File: src/rtl/a23_imm_encoder_pkg.sv
// a23_imm_encoder_pkg
// Shared definitions for the immediate encoder: field widths, rotate step
// count and the search FSM state encoding.
package a23_imm_encoder_pkg;

  localparam int unsigned IMM_W     = 8;
  localparam int unsigned ROT_W     = 4;
  localparam int unsigned ROT_STEPS = 16;

  localparam logic [ROT_W-1:0] LAST_ROT = ROT_W'(ROT_STEPS - 1);

  typedef enum logic [1:0] {
    ST_IDLE       = 2'd0,
    ST_SEARCH     = 2'd1,
    ST_SEARCH_INV = 2'd2,
    ST_DONE       = 2'd3
  } state_t;

endpackage

File: src/rtl/a23_imm_encoder_fit.sv
// a23_imm_fit
// Combinational fit check for one rotate step of the immediate search.
// The working word is ROL(candidate, 2*rot); it fits when only the low
// IMM_W bits are set.
//   work          : working word for the current rotate step
//   rot           : current rotate field
//   hit           : work fits in an 8-bit immediate
//   carry_out     : bit 31 of ROR(work[7:0], 2*rot), valid when rot != 0
//   carry_defined : rot != 0 (rot 0 passes the incoming carry through)
module a23_imm_fit
  import a23_imm_encoder_pkg::*;
(
  input  logic [31:0]      work,
  input  logic [ROT_W-1:0] rot,
  output logic             hit,
  output logic             carry_out,
  output logic             carry_defined
);

  // ROR by 2*rot moves bit (2*rot-1) of the immediate into bit 31.
  // On a hit every bit above IMM_W is zero, so indexing work directly
  // gives the right answer without a shifter.
  logic [ROT_W:0] msb_idx;

  always_comb begin
    msb_idx       = {rot, 1'b0} - (ROT_W + 1)'(1);
    hit           = (work[31:IMM_W] == '0);
    carry_defined = (rot != '0);
    carry_out     = carry_defined & work[msb_idx];
  end

endmodule

File: src/rtl/a23_imm_encoder.sv
// a23_imm_encoder
// Multi-cycle search for the ARM data-processing immediate {rot4, imm8}
// with value == ROR(imm8, 2*rot4). One rotate step is tried per cycle,
// lowest rot first; an optional second pass tries ~value.
//   i_clk, i_rst_n   : clock, async active-low reset
//   i_start          : request, accepted in IDLE only
//   i_value          : constant to encode (captured on accept)
//   i_allow_invert   : enable the ~value pass (captured on accept)
//   o_busy, o_done   : busy flag, single-cycle completion pulse
//   o_valid, o_imm8, o_rot4, o_inverted : result fields, held
//   o_carry_out, o_carry_defined        : shifter carry for the result, held
module a23_imm_encoder
  import a23_imm_encoder_pkg::*;
#(
  parameter int unsigned INVERT_EN = 1
) (
  input  logic             i_clk,
  input  logic             i_rst_n,
  input  logic             i_start,
  input  logic [31:0]      i_value,
  input  logic             i_allow_invert,
  output logic             o_busy,
  output logic             o_done,
  output logic             o_valid,
  output logic [IMM_W-1:0] o_imm8,
  output logic [ROT_W-1:0] o_rot4,
  output logic             o_inverted,
  output logic             o_carry_out,
  output logic             o_carry_defined
);

  state_t           state;
  logic [31:0]      work;
  logic [31:0]      captured;
  logic [ROT_W-1:0] rot;
  logic             inv;
  logic             spent;
  logic             fit_hit;
  logic             fit_cout;
  logic             fit_cdef;

  a23_imm_fit u_fit (
    .work          (work),
    .rot           (rot),
    .hit           (fit_hit),
    .carry_out     (fit_cout),
    .carry_defined (fit_cdef)
  );

  always_ff @(posedge i_clk or negedge i_rst_n) begin
    if (!i_rst_n) begin
      state           <= ST_IDLE;
      work            <= '0;
      captured        <= '0;
      rot             <= '0;
      inv             <= 1'b0;
      spent           <= 1'b0;
      o_busy          <= 1'b0;
      o_done          <= 1'b0;
      o_valid         <= 1'b0;
      o_imm8          <= '0;
      o_rot4          <= '0;
      o_inverted      <= 1'b0;
      o_carry_out     <= 1'b0;
      o_carry_defined <= 1'b0;
    end else begin
      case (state)
        ST_IDLE: begin
          if (i_start) begin
            work            <= i_value;
            captured        <= i_value;
            inv             <= i_allow_invert && (INVERT_EN != 0);
            rot             <= '0;
            spent           <= 1'b0;
            state           <= ST_SEARCH;
            o_busy          <= 1'b1;
            o_valid         <= 1'b0;
            o_imm8          <= '0;
            o_rot4          <= '0;
            o_inverted      <= 1'b0;
            o_carry_out     <= 1'b0;
            o_carry_defined <= 1'b0;
          end
        end

        ST_SEARCH, ST_SEARCH_INV: begin
          // A fully failed final pass spends one extra cycle here, so a
          // miss completes where a hit at rot 16 would.
          if (spent) begin
            state  <= ST_DONE;
            o_done <= 1'b1;
          end else if (fit_hit) begin
            o_imm8          <= work[IMM_W-1:0];
            o_rot4          <= rot;
            o_valid         <= 1'b1;
            o_inverted      <= (state == ST_SEARCH_INV);
            o_carry_out     <= fit_cout;
            o_carry_defined <= fit_cdef;
            state           <= ST_DONE;
            o_done          <= 1'b1;
          end else if (rot == LAST_ROT) begin
            if (state == ST_SEARCH && inv) begin
              work  <= ~captured;
              rot   <= '0;
              state <= ST_SEARCH_INV;
            end else begin
              spent <= 1'b1;
            end
          end else begin
            work <= {work[29:0], work[31:30]};
            rot  <= rot + 1'b1;
          end
        end

        ST_DONE: begin
          o_done <= 1'b0;
          o_busy <= 1'b0;
          state  <= ST_IDLE;
        end

        default: state <= ST_IDLE;
      endcase
    end
  end

endmodule

File: config.mk
export PLATFORM = ihp-sg13g2
export DESIGN_NAME = a23_imm_encoder
export DESIGN_NICKNAME = d
export VERILOG_FILES = /design/src/rtl/a23_imm_encoder_pkg.sv /design/src/rtl/a23_imm_encoder_fit.sv /design/src/rtl/a23_imm_encoder.sv
export SDC_FILE = /design/constraint.sdc
export NUM_CORES = 1
export LEC_CHECK = 0
export BUFFER_PORTS_ARGS = -buffer_cell sg13g2_buf_2
export CAP_MARGIN = 30
export CORE_ASPECT_RATIO = 1.4
export CORE_MARGIN = 25
export CORE_UTILIZATION = 55
export DETAILED_ROUTE_END_ITERATION = 8
export GPL_TIMING_DRIVEN = 1
export PLACE_DENSITY_LB_ADDON = 0.3
export SLEW_MARGIN = 15
export SYNTH_ARGS = -nofsm -noshare
export SYNTH_HDL_FRONTEND = slang
export SYNTH_SLANG_ARGS = --single-unit
File: constraint.sdc
create_clock -name i_clk -period 3.6 [get_ports i_clk]
set_input_delay 0 -clock i_clk [delete_from_list [all_inputs] [get_ports i_clk]]
set_output_delay 0 -clock i_clk [all_outputs]
set_load 0.005 [all_outputs]
==> metrics.yaml <==
logic_synthesis:
  synth_comb_area_leader: "multiplexers"
  synth_compound_area_share_pct: 12.84
  synthMuxAreaShare_pct: 15.30
  yosys-top-cells-count: "dfrbpq_1 (90), mux2_1 (68), o21ai_1 (49)"
  syn-num-nets: 474
  syn-cell-area_um2: 8067
  ys_ff_latch: 90
  yosysMostFrequentCell: "dfrbpq_1"
  ys_seq_area_share_pct: 54.66
  yosysWarnings: 1
  netlist_instances: 438
  synthSimpleGateAreaFrac_pct: 11.83
  ys_top_cells_by_area: "dfrbpq_1 (55%), mux2_1 (15%), o21ai_1 (5.5%)"
  synth_top_area_share_pct: 54.66
  yosysTopAreaCell: "dfrbpq_1"
  ys_types: 24
  synth_xor_xnor_area_share_pct: 0
  avgSynthCellArea_um2: 18.42
  ys.flop_type: "dfrbpq_1"
place:
  placed_cells: 507
  portBuffers: 53
  place_ws_ns: 1.717
  dp_hpwl_um: 11030
  gp_congestion: 0.4874
status:
  violations: "max-fanout violations"
  outcome: "complete, but fails checks"
clocking:
  cts_resized: 0
  clk_latency_ns: 0.30
  tritoncts: "built"
  cts.sink_count: 90
  numCtsBuffers: 17
  cts.path.max_buffers: 2
  htree_levels: 4
  cts_root_buf: "buf_8"
  path_clk_slew_ns: 0.03
timing:
  finalCritPeriodShare_pct: 53.86
  setup_tns_ns: 0
  fin_crit_ns: 1.939
  max_freq_mhz: 515.7
  slew_viol_final: 0
  worst_clock_skew_ns: 0.008007
  hold_viol: 0
  timing.final.ws_setup_ns: 1.661
  tightestPinTransition_ns: 0.3827
  slew-limit-headroom_pct: 84.74
  setup_violations: 0
  drv_fanout: 1
  rsz0062_at_grt: "false"
pwr:
  p_seq_share_pct: 50.2
  power.share.switching_pct: 24.03
  p_int_uw: 3240
  p_switching_uw: 1025
  p_leak_uw: 0.3484
  pwr-share-comb_pct: 27.1
  power_frac_clock_pct: 22.7
  power_density_nw_per_um2: 429.7
  ir_worst_vdd_mv: 3.088
floorplanning:
  tap_cells: 0
  dieArea_um2: 29450
  start_util_pct: 56.68
  die_height_um: 193.3
  io-pin-count: 54
  die_w_um: 152.4
  core-area_um2: 14230
  row_count: 37
critical_path:
  start_kind: "flip-flop"
  worstPathRequired_ns: 3.77
  rrSetupSlack_ns: 1.66
  r2r_start: "rot[1]$_DFFE_PN0P_"
  cp-endpoint: "work[16]$_DFFE_PN0P_"
  crit_arrival_ns: 2.11
  startpoint: "rot[1]$_DFFE_PN0P_"
  reg2reg_depth: 7
  crit_path_end_kind: "flip-flop"
  crit_type: "reg2reg"
  cp_max_fo: 8
  r2r_end: "work[16]$_DFFE_PN0P_"
global_routing:
  grt_pass1_wl_um: 23260
  grt_max_degree: 17
  gr-total-overflow: 0
  grt_pass1_vias: 3580
  grtUsageTotal_pct: 6.942
  antenna_found_initial: 0
cells_and_area:
  drive_gt1_share_pct: 12.39
  nFillCells: 630
  seq_area_um2: 4409
  fin_util_pct: 69.73
  multi_input_area_um2: 3224
  instances_no_fill: 565
  nNetsFinal: 597
  syn_to_final_growth_pct: 23.03
  diodes: 0
routing:
  vias_per_cell: 6.191
  remaining_drc_errors: 0
  vias: 3498
  post_drt_wl_per_cell_um: 25.81
  routed_wl_um: 14590
  ant_nets: 0
  drt-initial-drc-count: 253
  dr.pass1.iters: 4
worst_hold_path:
  min_path_type: "in2reg"
flow_run:
  drv_cap: 0
==> final cells by class <==
| type | count | area share, % |
|---|---|---|
| Clock buffer | 17 | 7.550 |
| Inverter | 20 | 1.097 |
| Timing Repair Buffer | 136 | 14.11 |
| Multi-Input combinational cell | 296 | 32.49 |
| Sequential cell | 90 | 44.42 |
| Clock inverter | 6 | 0.3291 |
==> registers in the layout, summed over array words and instances (netlist names) <==
register and count:
captured 32, inv 1, o_busy 1, o_carry_defined 1, o_carry_out 1, o_done 1, o_imm8 8, o_inverted 1
o_rot4 4, o_valid 1, rot 4, spent 1, state 2, work 32
==> power by group through the flow <==
stage	registers [uW]	logic [uW]	clock network [uW]
after floorplan	2070	985	0
after global placement	2150	1090	0
after detailed placement	2150	1120	0
after CTS	2140	1150	982
after global routing	2180	1270	1010
final	2140	1150	969
==> layout by cell type (no fill, tap or decap), drive strengths merged <==
master,instances
inv,26
nand2,47
and3,1
nor2,39
a221oi,3
o21ai,49
a21o,4
nor4,6
and4,1
nand3,3
nor2b,1
nand4,1
dlygate4sd3,35
and2,5
or2,3
dfrbpq,90
buf,118
a22oi,14
a21oi,38
mux2,68
nand2b,8
nor3,5
==> cell families after synthesis <==
| family | Yosys count |
|---|---|
| and+or+nand+nor | 120 |
| AOI/OAI and AO/OA | 108 |
| DFF | 90 |
| muxes | 68 |
| buffers and inverters | 52 |
==> routing by layer <==
layer,routed length [um],track usage (%)
Metal2,8353,19.15
Metal3,5701,9.631
Metal4,530,0.2503
Metal5,0,0
==> worst min path at each step <==
stage                               from                 endpoint  depth (start not counted)
after floorplan                  i_rst_n  captured[0]$_DFFE_PN0P_                          0
after global placement    i_allow_invert          inv$_DFFE_PN0P_                          2
after global routing      i_allow_invert          inv$_DFFE_PN0P_                          3
after CTS                 i_allow_invert          inv$_DFFE_PN0P_                          3
final                     i_allow_invert          inv$_DFFE_PN0P_                          3
after detailed placement  i_allow_invert          inv$_DFFE_PN0P_                          2
==> through the flow <==
step	instance area, um^2	hold slack, ns	power (uW)
after floorplan	8067	0.09701	3057
after global placement	8571	0.1913	3240
after detailed placement	8571	0.1921	3276
after CTS	9925	0.2419	4276
after global routing	9925	0.2458	4467
final	9925	0.2602	4265
==> worst max-delay path: stages, from the launching register on <==
cell	delay (ns)
dfrbpq_1	0.23
nand3_1	0.17
or2_1	0.25
a221oi_1	0.32
o21ai_1	0.29
buf_1	0.19
buf_1	0.20
mux2_1	0.17
==> what timing repair did <==
action                                 in CTS  in global routing
endpoints found under the hold margin      64                  0
setup buffers                               0                  0
hold buffers                               35                  0
Note: power is estimated with default switching activity, not from simulation.
